--- src/rtl/riscv_mem_pkg.sv ---
// rtl/riscv_mem_pkg.sv - shared funct3 codes and MEM-stage FSM encoding
package riscv_mem_pkg;

    localparam logic [2:0] F3_B  = 3'b000;
    localparam logic [2:0] F3_H  = 3'b001;
    localparam logic [2:0] F3_W  = 3'b010;
    localparam logic [2:0] F3_BU = 3'b100;
    localparam logic [2:0] F3_HU = 3'b101;

    // Access size lives in funct3[1:0]; 2'b11 has no RV32I meaning.
    localparam logic [1:0] SZ_B = 2'b00;
    localparam logic [1:0] SZ_H = 2'b01;
    localparam logic [1:0] SZ_W = 2'b10;

    typedef enum logic {
        IDLE = 1'b0,
        WAIT = 1'b1
    } mem_state_t;

    // True when the low address bits do not fit the access size.
    function automatic logic is_misaligned(input logic [1:0] size, input logic [1:0] addr_lo);
        case (size)
            SZ_B:    is_misaligned = 1'b0;
            SZ_H:    is_misaligned = addr_lo[0];
            SZ_W:    is_misaligned = |addr_lo;
            default: is_misaligned = 1'b1;
        endcase
    endfunction

endpackage

--- src/rtl/mem_load_align.sv ---
// rtl/mem_load_align.sv - picks the addressed byte/half from a read word and extends it
module mem_load_align
    import riscv_mem_pkg::*;
(
    input  logic [31:0] rdata,
    input  logic [1:0]  addr,
    input  logic [2:0]  funct3,
    output logic [31:0] ReadData
);

    logic [7:0]  byte_sel;
    logic [15:0] half_sel;

    // Lane select followed by sign or zero extension chosen by funct3.
    always_comb begin
        case (addr)
            2'd0:    byte_sel = rdata[7:0];
            2'd1:    byte_sel = rdata[15:8];
            2'd2:    byte_sel = rdata[23:16];
            default: byte_sel = rdata[31:24];
        endcase
        half_sel = addr[1] ? rdata[31:16] : rdata[15:0];

        case (funct3)
            F3_B:    ReadData = {{24{byte_sel[7]}}, byte_sel};
            F3_BU:   ReadData = {24'h0, byte_sel};
            F3_H:    ReadData = {{16{half_sel[15]}}, half_sel};
            F3_HU:   ReadData = {16'h0, half_sel};
            F3_W:    ReadData = rdata;
            default: ReadData = 32'h0;
        endcase
    end

endmodule

--- src/rtl/memory_cycle.sv ---
// rtl/memory_cycle.sv - RV32I MEM stage: data bus handshake, store steering, MEM/WB register
module memory_cycle
    import riscv_mem_pkg::*;
#(
    parameter int WAIT_LIMIT = 255,
    parameter int CNT_W      = 8
) (
    input  logic        clk,
    input  logic        rst,
    input  logic        RegWriteM,
    input  logic [1:0]  ResultSrcM,
    input  logic        LoadM,
    input  logic        StoreM,
    input  logic [4:0]  RD_M,
    input  logic [31:0] PCPlus4M,
    input  logic [31:0] WriteDataM,
    input  logic [31:0] ALU_ResultM,
    input  logic [31:0] InstrM,
    output logic        dmem_req,
    output logic        dmem_we,
    output logic [31:0] dmem_addr,
    output logic [31:0] dmem_wdata,
    output logic [3:0]  dmem_be,
    input  logic        dmem_ready,
    input  logic [31:0] dmem_rdata,
    output logic        StallM,
    output logic        RegWriteW,
    output logic [1:0]  ResultSrcW,
    output logic [4:0]  RD_W,
    output logic [31:0] PCPlus4W,
    output logic [31:0] ALU_ResultW,
    output logic [31:0] ReadDataW,
    output logic [31:0] InstrW,
    output logic        MisalignW,
    output logic        MemErrW
);

    localparam logic [CNT_W-1:0] LIMIT = CNT_W'(WAIT_LIMIT);

    mem_state_t       state, state_n;
    logic [CNT_W-1:0] cnt, cnt_n;

    logic [2:0]  funct3;
    logic [1:0]  addr_lo;
    logic        mem_op;
    logic        misalign;
    logic        access;
    logic        req;
    logic        stall;
    logic        abort;
    logic [31:0] load_data;

    assign funct3   = InstrM[14:12];
    assign addr_lo  = ALU_ResultM[1:0];
    assign mem_op   = LoadM | StoreM;
    assign misalign = is_misaligned(funct3[1:0], addr_lo);
    assign access   = mem_op & ~misalign;

    // Reset gates the bus request and stall so they drop the instant rst rises.
    assign dmem_req  = req & ~rst;
    assign StallM    = stall & ~rst;
    assign dmem_we   = StoreM;
    assign dmem_addr = {ALU_ResultM[31:2], 2'b00};

    // FSM state and wait counter registers.
    always_ff @(posedge clk or posedge rst) begin
        if (rst) begin
            state <= IDLE;
            cnt   <= '0;
        end else begin
            state <= state_n;
            cnt   <= cnt_n;
        end
    end

    // Handshake sequencing: complete on ready, stall while waiting, abort at the limit.
    always_comb begin
        state_n = state;
        cnt_n   = cnt;
        req     = 1'b0;
        stall   = 1'b0;
        abort   = 1'b0;
        case (state)
            IDLE: begin
                if (access) begin
                    req = 1'b1;
                    if (!dmem_ready) begin
                        stall   = 1'b1;
                        state_n = WAIT;
                        cnt_n   = CNT_W'(1);
                    end
                end
            end
            WAIT: begin
                if (!access) begin
                    // EX/MEM is held while stalled, so this only guards odd upstream behaviour.
                    state_n = IDLE;
                    cnt_n   = '0;
                end else if (dmem_ready) begin
                    req     = 1'b1;
                    state_n = IDLE;
                    cnt_n   = '0;
                end else if (cnt < LIMIT) begin
                    req   = 1'b1;
                    stall = 1'b1;
                    cnt_n = cnt + 1'b1;
                end else begin
                    abort   = 1'b1;
                    state_n = IDLE;
                    cnt_n   = '0;
                end
            end
            default: begin
                state_n = IDLE;
                cnt_n   = '0;
            end
        endcase
    end

    // Store lane steering: replicate the datum across lanes and enable only the addressed bytes.
    always_comb begin
        dmem_wdata = WriteDataM;
        dmem_be    = 4'b1111;
        if (StoreM) begin
            case (funct3[1:0])
                SZ_B: begin
                    dmem_wdata = {4{WriteDataM[7:0]}};
                    dmem_be    = 4'b0001 << addr_lo;
                end
                SZ_H: begin
                    dmem_wdata = {2{WriteDataM[15:0]}};
                    dmem_be    = ALU_ResultM[1] ? 4'b1100 : 4'b0011;
                end
                default: begin
                    dmem_wdata = WriteDataM;
                    dmem_be    = 4'b1111;
                end
            endcase
        end
    end

    mem_load_align u_load_align (
        .rdata    (dmem_rdata),
        .addr     (addr_lo),
        .funct3   (funct3),
        .ReadData (load_data)
    );

    // MEM/WB register: bubble while stalled, otherwise capture the finished instruction.
    always_ff @(posedge clk or posedge rst) begin
        if (rst) begin
            RegWriteW   <= 1'b0;
            ResultSrcW  <= 2'b00;
            RD_W        <= 5'd0;
            PCPlus4W    <= 32'h0;
            ALU_ResultW <= 32'h0;
            ReadDataW   <= 32'h0;
            InstrW      <= 32'h0;
            MisalignW   <= 1'b0;
            MemErrW     <= 1'b0;
        end else if (stall) begin
            RegWriteW <= 1'b0;
            MisalignW <= 1'b0;
            MemErrW   <= 1'b0;
        end else begin
            RegWriteW   <= RegWriteM & ~(mem_op & misalign) & ~abort;
            ResultSrcW  <= ResultSrcM;
            RD_W        <= RD_M;
            PCPlus4W    <= PCPlus4M;
            ALU_ResultW <= ALU_ResultM;
            ReadDataW   <= (LoadM & access & ~abort) ? load_data : 32'h0;
            InstrW      <= InstrM;
            MisalignW   <= mem_op & misalign;
            MemErrW     <= abort;
        end
    end

endmodule

--- config.mk ---
export PLATFORM = asap7
export DESIGN_NAME = memory_cycle
export DESIGN_NICKNAME = d
export VERILOG_FILES = /design/src/rtl/riscv_mem_pkg.sv /design/src/rtl/mem_load_align.sv /design/src/rtl/memory_cycle.sv
export SDC_FILE = /design/constraint.sdc
export NUM_CORES = 1
export LEC_CHECK = 0
export ABC_CLOCK_PERIOD_IN_PS = 1271
export BUFFER_PORTS_ARGS = -buffer_cell BUFx4_ASAP7_75t_R
export CORE_MARGIN = 1.2
export CORE_UTILIZATION = 50
export CORNER = WC
export CTS_CLUSTER_SIZE = 24
export DETAILED_ROUTE_END_ITERATION = 6
export PLACE_DENSITY = 0.93
export SLEW_MARGIN = 15
export SYNTH_ARGS = -nofsm -noshare
export SYNTH_HDL_FRONTEND = slang
export SYNTH_SLANG_ARGS = --single-unit
--- constraint.sdc ---
# times in ps, capacitances in fF
create_clock -name clk -period 1271 [get_ports clk]
set_clock_uncertainty 20 [all_clocks]
set_input_delay 127.1 -clock clk [delete_from_list [all_inputs] [get_ports clk]]
set_output_delay 127.1 -clock clk [all_outputs]
set_load 1 [all_outputs]
==> summary.md, run 1 <==
| Metric | Value |
|---|---|
| Setup WS pre-CTS | 514 ps |
| Worst R2R Setup Slack | 514 ps |
| Post-CTS setup buffers | 0 |
| 1st-pass router iterations | 4 |
| Worst Tran Pin Value | 269 ps |
| Hold Path Class | input pin to flip-flop |
| Hpwl dp | 2520 µm |
| # fillers | 1,078 |
| Final period util | 68.8% |
| Wire per inst | 2.25 µm |
| CTS tree | done |
| Clock Pin Slew Worst Setup and Hold Paths | 25 ps |
| Routed WL | 3180 µm |
| Worst path required time | 1124 ps |
| Worst Path Max Fanout | 87 |
| Crit path DAT | 727 ps |
| FF-to-FF Start | cnt[0]$_DFFE_PP0P_ |
| RSZ-0062 raised after global routing | no |
| Root Buffer | BUFx4 |
| Synth Instances | 846 |
| Flop pwr share | 35.3% |
| Pin count of the biggest net entering global routing | 104 |
| Max Cap Viol | 0 |
| Critical R2R Capture | ALU_ResultW[10]$_DFFE_PP0N_ |
| Cts repair resizes | 0 |
| H-tree depth | 4 |
| # port buffers | 379 |
| Worst Hold Path EP | RD_W[0]$_DFFE_PP0N_ |
| Slew Viols, Final | 0 |
| Die ar. | 305 µm² |
| Net count, final | 1,465 |
| Library cells used by synthesis | 31 |
| Vias in the first global route | 8,869 |
| FF+latch area | 55.7 µm² |
| Internal power | 179 µW |
| Final core occ | 71.4% |
| Max-Slew Margin vs Limit | 15.9% |
| CP startpoint kind | flip-flop |
| Fin crit period | 875 ps |
| Hold Path Depth | 2 |
| Area of placed instances | 153 µm² |
| Register area share after synthesis | 49.0% |
| Ys Warns | 1 |
| Antenna Violating Nets Remaining | 0 |
| Max Clk Rate | 1.14 GHz |
| Area taken by multi-input logic gates | 41.6 µm² |
| GR Overflow Total | 0 |
| Static Leak | 1840 nW |
| Worst-Skew Late Latency | 125 ps |
| Syn Std Cell Area | 114 µm² |
| Final Wtd Congestion | 0.582 |
| Top FF cell, synth | DFFASRHQNx1 |
| # IOs | 382 |
| First-pass GRT wire length | 4760 µm |
| Switch Pwr | 81.1 µW |
| Maximum vdd drop | 0.864 mV |
| Clock tree sinks | 147 |
| Drt via density | 6.61 |
| CTS buffer count | 17 |
| Core footprint | 223 µm² |
| Hold bufs inserted after CTS | 0 |
| Gr usage total | 12.4% |
| Die X | 17.5 µm |
| Nature of the critical path endpoint | output port |
| M3 routed WL | 1450 µm |
| Post-route setup slack | 396 ps |
| # DRC | 0 |
| Wl on M2 | 986 µm |
| Setup_tns | 0 ps |
| Hold wc startpoint | RD_M[0] |
| Die Ht | 17.5 µm |
| Setup violators final | 0 |
| Syn Area/Cell | 0.134 µm² |
| Synth async-reset ratio | 100% |
| Share of cells above drive strength 1 | 44.4% |
| M4 WL | 544 µm |
| Clock power frac | 37.2% |
| Switch share | 30.9% |
| Design area | 159 µm² |
| Initial Util | 51.0% |
| R2R cell count | 8 |
| Deepest clock path buffer count | 2 |
| Row cnt | 55 |
| Final Hold Fails | 0 |
| Antenna Cells | 0 |
| Routed vias | 9,360 |
| Initial DRC count | 256 |
| Comb power frac | 27.5% |
| Worst setup path class | flip-flop to output port |
| Area Growth Syn to Fin | 40.1% |
| #FFs+latches synth | 147 |
| Power Dens Cells | 1650 nW/µm² |
| Status | finished clean |
==> registers in the layout, summed over array words and instances, names as in the netlist <==
register,flops
RegWriteW,1
ResultSrcW,2
ALU_ResultW,32
ReadDataW,32
state,1
MemErrW,1
MisalignW,1
cnt,8
RD_W,5
InstrW,32
PCPlus4W,32
==> metal layers <==
metal,track usage (%),part of all wire [%],vias to the layer above
M5,4.72,6.2,2
M2,24.7,31,4880
M7,0,0,-
M4,7.93,17,206
M3,23.9,46,884
M1,-,-,3388
M6,0,0,0
==> cell type report <==
| cell class | count | area share [%] |
|---|---|---|
| clock buffer | 18 | 2.16 |
| clock inverter | 14 | 1.34 |
| inverter | 148 | 4.12 |
| multi-input combinational | 440 | 26.1 |
| sequential | 147 | 35.0 |
| tap | 110 | 2.02 |
| tie | 149 | 4.09 |
| timing repair buffer | 389 | 25.1 |
==> cell usage in the layout, fill, tap and decap left out, types with 2 or more instances in the layout <==
cell type / instances
INVx6: 4
AO32x1: 17
BUFx2: 5
BUFx10: 16
OR2x2: 6
TIEHIx1: 147
AND2x2: 132
AO21x1: 166
TIELOx1: 2
OR3x1: 5
BUFx16f: 2
NOR2x1: 10
BUFx4: 380
AO221x1: 9
OA211x2: 9
BUFx3: 3
DFFASRHQNx1: 147
AOI21x1: 16
CKINVDCx6p67: 2
NAND2x1: 25
INVx4: 6
INVx1: 146
AND3x1: 21
INVx3: 2
OR4x1: 2
AO222x2: 7
OAI21x1: 7
==> worst max path at each step <==
stage / from / to / cells after the start
after floorplan: rst / StallM / 2
after global placement: ALU_ResultM[1] / InstrW[13]$_DFFE_PP0N_ / 9
after detailed placement: ALU_ResultM[1] / StallM / 8
after CTS: cnt[0]$_DFFE_PP0P_ / StallM / 7
after global routing: cnt[0]$_DFFE_PP0P_ / StallM / 7
final: cnt[0]$_DFFE_PP0P_ / StallM / 7
==> metrics by stage <==
step	cells	power, mW	hold slack [ps]
floorplan	993	0.134	82.6
global placement	1381	0.165	81.8
detailed placement	1381	0.166	82.5
CTS	1413	0.263	20.0
finish	1415	0.262	22.2
global route	1415	0.271	13.3
==> Yosys cell counts (2+ instances only) <==
cell         count  area, µm²
AO21x1         166       14.5
DFFASRHQNx1    147       55.7
INVx1          147       6.43
AND2x2         132       11.5
BUFx2           98       7.14
NAND2x1         25       2.19
AND3x1          21       1.84
AO32x1          17       1.98
AOI21x1         16       1.87
NOR2x1          10      0.875
AO221x1          9       1.31
BUFx12f          9       2.36
OA211x2          9       1.05
AO222x2          7       1.22
OAI21x1          7      0.816
OR2x2            6      0.525
OR3x1            5      0.437
OR4x1            2      0.204
==> cell families (layout without fill, tap and decap cells) <==
logic type | count (synthesis) | after routing | share of synthesized area [%]
buffers and inverters | 257 | 569 | 14.3
AO/OA/AOI/OAI | 234 | 234 | 20.5
AND/OR/NAND/NOR | 206 | 206 | 16.1
flip-flops | 147 | 147 | 49.0
other | 2 | 149 | 0.0770
==> power groups by stage <==
stage	combinational (mW)	sequential, mW	clock (mW)
after global routing	0.0755	0.0929	0.102
after global placement	0.0707	0.0941	0
after detailed placement	0.0714	0.0944	0
after CTS	0.0717	0.0926	0.0985
final	0.0722	0.0926	0.0975
after floorplan	0.0396	0.0945	0
==> worst max-delay path: stages, from the launching register on <==
cell         delay [ps]
DFFASRHQNx1         123
OR5x1               104
OR4x1                73
OR2x2                71
NAND2x2              43
INVx4                67
AND2x2               67
BUFx4                41
Note: power is estimated with default switching activity, not from simulation.
==> run 2, diff against run 1 <==
--- a/config.mk
+++ b/config.mk
@@ -5,14 +5,14 @@
 export SDC_FILE = /design/constraint.sdc
 export NUM_CORES = 1
 export LEC_CHECK = 0
-export ABC_CLOCK_PERIOD_IN_PS = 1271
+export ABC_CLOCK_PERIOD_IN_PS = 773
 export BUFFER_PORTS_ARGS = -buffer_cell BUFx4_ASAP7_75t_R
 export CORE_MARGIN = 1.2
-export CORE_UTILIZATION = 50
+export CORE_UTILIZATION = 45
 export CORNER = WC
 export CTS_CLUSTER_SIZE = 24
 export DETAILED_ROUTE_END_ITERATION = 6
-export PLACE_DENSITY = 0.93
+export PLACE_DENSITY = 0.89
 export SLEW_MARGIN = 15
 export SYNTH_ARGS = -nofsm -noshare
 export SYNTH_HDL_FRONTEND = slang
==> constraint.sdc (replaced) <==
# times in ps, capacitances in fF
create_clock -name clk -period 773 [get_ports clk]
set_clock_uncertainty 20 [all_clocks]
set_input_delay 77.3 -clock clk [delete_from_list [all_inputs] [get_ports clk]]
set_output_delay 77.3 -clock clk [all_outputs]
set_load 1 [all_outputs]
==> summary.md, run 2 (synthesized netlist as in run 1, its figures left out) <==
| Metric | Value |
|---|---|
| RSZ-0062 raised after global routing | no |
| Maximum vdd drop | 1.55 mV (+79%) |
| Static Leak | 2020 nW (+9.8%) |
| R2R cell count | 6 (-2) |
| H-tree depth | 4 (unchanged) |
| Slowest stage delay, CP | 124 ps (about the same) |
| Slew Viols, Final | 0 (unchanged) |
| Die X | 18.3 µm (+4.7%) |
| Critical R2R Capture | InstrW[4]$_DFFE_PP0N_ |
| Row cnt | 58 (+5.5%) |
| Routed WL | 3820 µm (+20%) |
| Worst R2R Setup Slack | 88 ps (-426 ps) |
| Max Cap Viol | 0 (unchanged) |
| Core footprint | 248 µm² (+11%) |
| M3 routed WL | 1930 µm (+33%) |
| Post-route setup slack | 45.2 ps (-351 ps) |
| Nature of the critical path endpoint | output port |
| Fin crit period | 728 ps |
| Hold bufs inserted after CTS | 132 (+132) |
| Gr usage total | 12.6% (+0.21 points) |
| # fillers | 1,031 (-4.4%) |
| Cells along the critical path | OR5x1 > OR4x1 > OR2x2 > NAND2x2 > INVx4 > AND2x2 > BUFx4 |
| Worst path required time | 676 ps (-448 ps) |
| Antenna Cells | 0 (unchanged) |
| Max stage delay cell, worst path | DFFASRHQNx1 |
| Vias in the first global route | 9,760 (+10%) |
| Crit path buf inv count | 2 (unchanged) |
| CP top delay family | simple AND/OR/NAND/NOR gates |
| Post-CTS setup buffers | 0 (unchanged) |
| CTS buffer count | 17 (unchanged) |
| Area of placed instances | 153 µm² (+0.25%) |
| Worst setup path class | flip-flop to output port |
| Final Wtd Congestion | 0.598 (+2.7%) |
| Share of cells above drive strength 1 | 51.3% (+6.9 points) |
| Area taken by multi-input logic gates | 41.6 µm² (unchanged) |
| Worst Path Max Fanout | 19 (-78%) |
| Hold Path Depth | 3 (+1) |
| Setup violators final | 0 (unchanged) |
| Worst-Skew Late Latency | 122 ps (-4 ps) |
| Wl on M2 | 1130 µm (+15%) |
| Initial DRC count | 277 (+8.2%) |
| Root Buffer | BUFx4 |
| # IOs | 382 (unchanged) |
| 1st-pass router iterations | 4 (unchanged) |
| Pin count of the biggest net entering global routing | 88 (-15%) |
| Hpwl dp | 2550 µm (+1.0%) |
| Design area | 173 µm² (+8.6%) |
| Cts repair resizes | 0 (unchanged) |
| Routed vias | 10,600 (+13%) |
| M4 WL | 581 µm (+6.8%) |
| Clock Pin Slew Worst Setup and Hold Paths | 24 ps (about the same) |
| Crit path DAT | 631 ps (-97 ps) |
| Die Ht | 18.3 µm (+4.7%) |
| # DRC | 0 (unchanged) |
| Hold Path Class | input pin to flip-flop |
| Setup_tns | 0 ps (unchanged) |
| Most frequent cells in the layout | 380 x BUFx4, 188 x BUFx2, 166 x AO21x1, 147 x DFFASRHQNx1, 147 x TIEHIx1 |
| Net count, final | 1,649 (+13%) |
| Worst Tran Pin Value | 243 ps (-26.0 ps) |
| Antenna Violating Nets Remaining | 0 (unchanged) |
| Wire per inst | 2.38 µm (+5.8%) |
| Final Hold Fails | 0 (unchanged) |
| Max-Slew Margin vs Limit | 24.0% (+8.1 points) |
| Final period util | 94.2% |
| Setup WS pre-CTS | 117 ps (-397 ps) |
| Deepest clock path buffer count | 2 (unchanged) |
| Status | finished clean |
| Area Growth Syn to Fin | 52.1% |
| Hold wc startpoint | PCPlus4M[25] |
| DP Cell Count | 1,389 (+0.58%) |
| Worst Hold Path EP | PCPlus4W[25]$_DFFE_PP0N_ |
| FF+latch area | 55.7 µm² (unchanged) |
| Drt via density | 6.58 (-0.48%) |
| Non-filler cells, final | 1,605 (+13%) |
| Die ar. | 335 µm² (+9.6%) |
| First-pass GRT wire length | 5410 µm (+14%) |
| # port buffers | 379 (unchanged) |
| GR Overflow Total | 0 (unchanged) |
| Max Clk Rate | 1.37 GHz |
| Clock tree sinks | 147 (unchanged) |
| Initial Util | 45.9% (-5.1 points) |
| CTS tree | done |
| Power Dens Cells | 2630 nW/µm² (+59%) |
| CP startpoint kind | flip-flop |
| FF-to-FF Start | cnt[0]$_DFFE_PP0P_ |
| Most common cell after layout, fill and taps aside | BUFx4 |
run 2: tightest hold or removal path: stages:
cell and delay (ps):
BUFx2 24, BUFx4 37, AO21x1 32
run 2: area by class of cell:
cell class | instances | share of cell area [%]
Sequential cell | 147 | 32.2
Timing Repair Buffer | 573 | 30.9
Multi-Input combinational cell | 440 | 24.1
Inverter | 148 | 3.81
Tie cell | 149 | 3.77
Clock buffer | 21 | 2.37
Tap cell | 116 | 1.96
Clock inverter | 11 | 0.886
run 2: routing by layer:
metal	part of all wire [%]	GRT usage [%]	vias to the layer above
M7	0	0	-
M6	0	0	0
M5	4.6	3.93	2
M4	15	6.71	201
M3	51	25.8	1094
M2	30	25.2	5513
M1	-	-	3756
run 2: how the worst max path moves through the flow:
stage	from	endpoint	slack [ps]	cells after the start
2_1_floorplan	rst	StallM	159	2
3_3_place_gp	cnt[0]$_DFFE_PP0P_	ALU_ResultW[24]$_DFFE_PP0N_	125	6
3_5_place_dp	cnt[0]$_DFFE_PP0P_	ALU_ResultW[22]$_DFFE_PP0N_	117	6
4_1_cts	cnt[0]$_DFFE_PP0P_	StallM	45	7
5_1_grt	cnt[0]$_DFFE_PP0P_	StallM	28	7
6_report	cnt[0]$_DFFE_PP0P_	StallM	45	7
run 2: through the flow:
stage          hold WS (ps)  power, mW  util, %
2_1_floorplan          67.9      0.219        -
3_3_place_gp           81.8      0.270     61.9
3_5_place_dp           83.0      0.272     61.9
4_1_cts              0.0348      0.447     68.0
5_1_grt              -0.883      0.467     69.8
6_report               5.64      0.454     69.8
run 2: report_power, final:
part / internal [mW] / switching, mW / total (mW)
registers: 0.147 / 0.00564 / 0.153
logic: 0.0756 / 0.0564 / 0.134
clock network: 0.0926 / 0.0752 / 0.168
==> run 3, diff against run 2 <==
--- a/config.mk
+++ b/config.mk
@@ -5,14 +5,14 @@
 export SDC_FILE = /design/constraint.sdc
 export NUM_CORES = 1
 export LEC_CHECK = 0
-export ABC_CLOCK_PERIOD_IN_PS = 773
+export ABC_CLOCK_PERIOD_IN_PS = 900
 export BUFFER_PORTS_ARGS = -buffer_cell BUFx4_ASAP7_75t_R
 export CORE_MARGIN = 1.2
-export CORE_UTILIZATION = 45
+export CORE_UTILIZATION = 54
 export CORNER = WC
 export CTS_CLUSTER_SIZE = 24
 export DETAILED_ROUTE_END_ITERATION = 6
-export PLACE_DENSITY = 0.89
+export PLACE_DENSITY = 0.95
 export SLEW_MARGIN = 15
 export SYNTH_ARGS = -nofsm -noshare
 export SYNTH_HDL_FRONTEND = slang
==> constraint.sdc (replaced) <==
# times in ps, capacitances in fF
create_clock -name clk -period 900 [get_ports clk]
set_clock_uncertainty 20 [all_clocks]
set_input_delay 90 -clock clk [delete_from_list [all_inputs] [get_ports clk]]
set_output_delay 90 -clock clk [all_outputs]
set_load 1 [all_outputs]
==> summary.md, run 3 (synthesized netlist as in run 1, its figures left out) <==
| Metric | Value |
|---|---|
| Status | finished clean |
| Final Hold Fails | 0 (unchanged) |
| Die Ht | 16.9 µm (-7.6%) |
| CP top delay family | simple AND/OR/NAND/NOR gates |
| Core footprint | 206 µm² (-17%) |
| CP startpoint kind | flip-flop |
| Clock tree sinks | 147 (unchanged) |
| Setup WS pre-CTS | 222 ps (+105 ps) |
| Switch Pwr | 119 µW (-13%) |
| Power Dens Cells | 2310 nW/µm² (-12%) |
| Comb power frac | 28.8% (-0.6 points) |
| Worst-Skew Late Latency | 122 ps (about the same) |
| Post-route setup slack | 89.2 ps (+44.0 ps) |
| Cts repair resizes | 0 (unchanged) |
| Routed WL | 3830 µm (+0.42%) |
| Die ar. | 286 µm² (-15%) |
| 1st-pass router iterations | 4 (unchanged) |
| Worst Tran Pin Value | 259 ps (+15.6 ps) |
| First-pass GRT wire length | 5620 µm (+3.9%) |
| Hold bufs inserted after CTS | 101 (-23%) |
| Routed vias | 10,400 (-1.1%) |
| GR Overflow Total | 0 (unchanged) |
| Max-Slew Margin vs Limit | 19.2% (-4.9 points) |
| Antenna Violating Nets Remaining | 0 (unchanged) |
| Crit path DAT | 701 ps (+70 ps) |
| Slowest stage delay, CP | 123 ps (about the same) |
| Initial DRC count | 316 (+14%) |
| Most frequent cells in the layout | 380 x BUFx4, 166 x AO21x1, 147 x DFFASRHQNx1, 147 x TIEHIx1, 146 x INVx1 |
| Gr usage total | 15.8% (+3.2 points) |
| H-tree depth | 4 (unchanged) |
| Setup_tns | 0 ps (unchanged) |
| Worst path required time | 790 ps (+114 ps) |
| Fin crit period | 811 ps |
| Clock power frac | 36.9% (about the same) |
| Pin count of the biggest net entering global routing | 104 (+18%) |
| Hold Path Class | input pin to flip-flop |
| Max stage delay cell, worst path | DFFASRHQNx1 |
| Clock Pin Slew Worst Setup and Hold Paths | 24 ps (about the same) |
| Max Cap Viol | 0 (unchanged) |
| Deepest clock path buffer count | 2 (unchanged) |
| Antenna Cells | 0 (unchanged) |
| Share of cells above drive strength 1 | 48.4% (-2.9 points) |
| Area Growth Syn to Fin | 46.0% |
| Most common cell after layout, fill and taps aside | BUFx4 |
| Total power | 383 µW (-16%) |
| Final Wtd Congestion | 0.591 (-1.2%) |
| Post-CTS setup buffers | 0 (unchanged) |
| Vias in the first global route | 9,648 (-1.1%) |
| # DRC | 0 (unchanged) |
| Cells along the critical path | OR5x1 > OR4x1 > OR2x2 > NAND2x2 > INVx4 > AND2x2 > BUFx4 |
| Initial Util | 55.1% (+9.2 points) |
| Crit path buf inv count | 2 (unchanged) |
| Hpwl dp | 2540 µm (-0.15%) |
| Max Clk Rate | 1.23 GHz |
| Die X | 16.9 µm (-7.6%) |
| Root Buffer | BUFx4 |
| # IOs | 382 (unchanged) |
| Final period util | 90.1% |
| CTS tree | done |
| Drt via density | 6.92 (+5.1%) |
| Net count, final | 1,564 (-5.2%) |
| RSZ-0062 raised after global routing | no |
| CTS buffer count | 17 (unchanged) |
| Worst setup path class | flip-flop to output port |
| # port buffers | 379 (unchanged) |
| Hold WS | 7.39 ps (+1.74 ps) |
| Switch share | 31.0% (+0.79 points) |
| Flop pwr share | 34.3% (+0.7 points) |
| Setup violators final | 0 (unchanged) |
| Static Leak | 1920 nW (-4.8%) |
| Wire per inst | 2.54 µm (+6.7%) |
| Row cnt | 53 (-8.6%) |
| Slew Viols, Final | 0 (unchanged) |
| Internal power | 262 µW (-17%) |
| Maximum vdd drop | 1.50 mV (-3.3%) |
| Nature of the critical path endpoint | output port |
| Worst Path Max Fanout | 62 (+43) |
[run 3: power by group through the flow]
| stage | Combinational, mW | Clock, mW | Sequential, mW |
|---|---|---|---|
| detailed placement | 0.100 | 0 | 0.133 |
| CTS | 0.107 | 0.140 | 0.131 |
| floorplan | 0.0555 | 0 | 0.133 |
| finish | 0.110 | 0.141 | 0.131 |
| global route | 0.114 | 0.146 | 0.132 |
| global placement | 0.0992 | 0 | 0.133 |
[run 3: path summary, 6_finish.rpt]
| path | startpoint | endpoint | slack, ps | cells after the start |
|---|---|---|---|---|
| min | dmem_ready | MemErrW$_DFF_PP0_ | 7 | 3 |
| max in group asynchronous | rst | RD_W[4]$_DFFE_PP0N_ | 586 | 4 |
| max reg2reg | cnt[0]$_DFFE_PP0P_ | InstrW[27]$_DFFE_PP0N_ | 200 | 8 |
| min reg2reg | ReadDataW[17]$_DFFE_PP0N_ | ReadDataW[17]$_DFFE_PP0N_ | 82 | 2 |
| max | cnt[0]$_DFFE_PP0P_ | StallM | 89 | 7 |
| min in group asynchronous | rst | ReadDataW[13]$_DFFE_PP0N_ | 18 | 3 |
[run 3: per-stage QoR]
step                      utilization (%)  instances  instance area [µm²]
after detailed placement             74.1       1376                  153
after CTS                            80.4       1509                  166
after global routing                 80.4       1510                  166
after floorplan                         -        993                  120
after global placement               74.1       1376                  153
final                                80.4       1510                  166
[run 3: worst register-to-register path, stage by stage, from the launching register on]
cell         delay (ps)
DFFASRHQNx1         123
OR5x1               102
OR4x1                70
OR2x2                73
NAND2x2              44
INVx4                62
BUFx6f               89
AND2x2               68
AO21x1               35
[run 3: area by class of cell]
class,count,area [µm²]
Clock inverter,12,1.78
Sequential cell,147,55.7
Multi-Input combinational cell,440,41.6
Tie cell,149,6.52
Tap cell,106,3.09
Clock buffer,20,3.85
Inverter,148,6.59
Fill cell,782,40.4
Timing Repair Buffer,488,46.8
[run 3: routing by layer]
| layer | vias to the layer above | wire, µm | GRT usage (%) |
|---|---|---|---|
| M7 | - | 0 | 0 |
| M3 | 1295 | 1890 | 32.8 |
| M2 | 5352 | 1020 | 30.5 |
| M4 | 214 | 734 | 9.48 |
| M1 | 3586 | - | - |
| M5 | 2 | 190 | 4.73 |
| M6 | 0 | 0 | 0 |
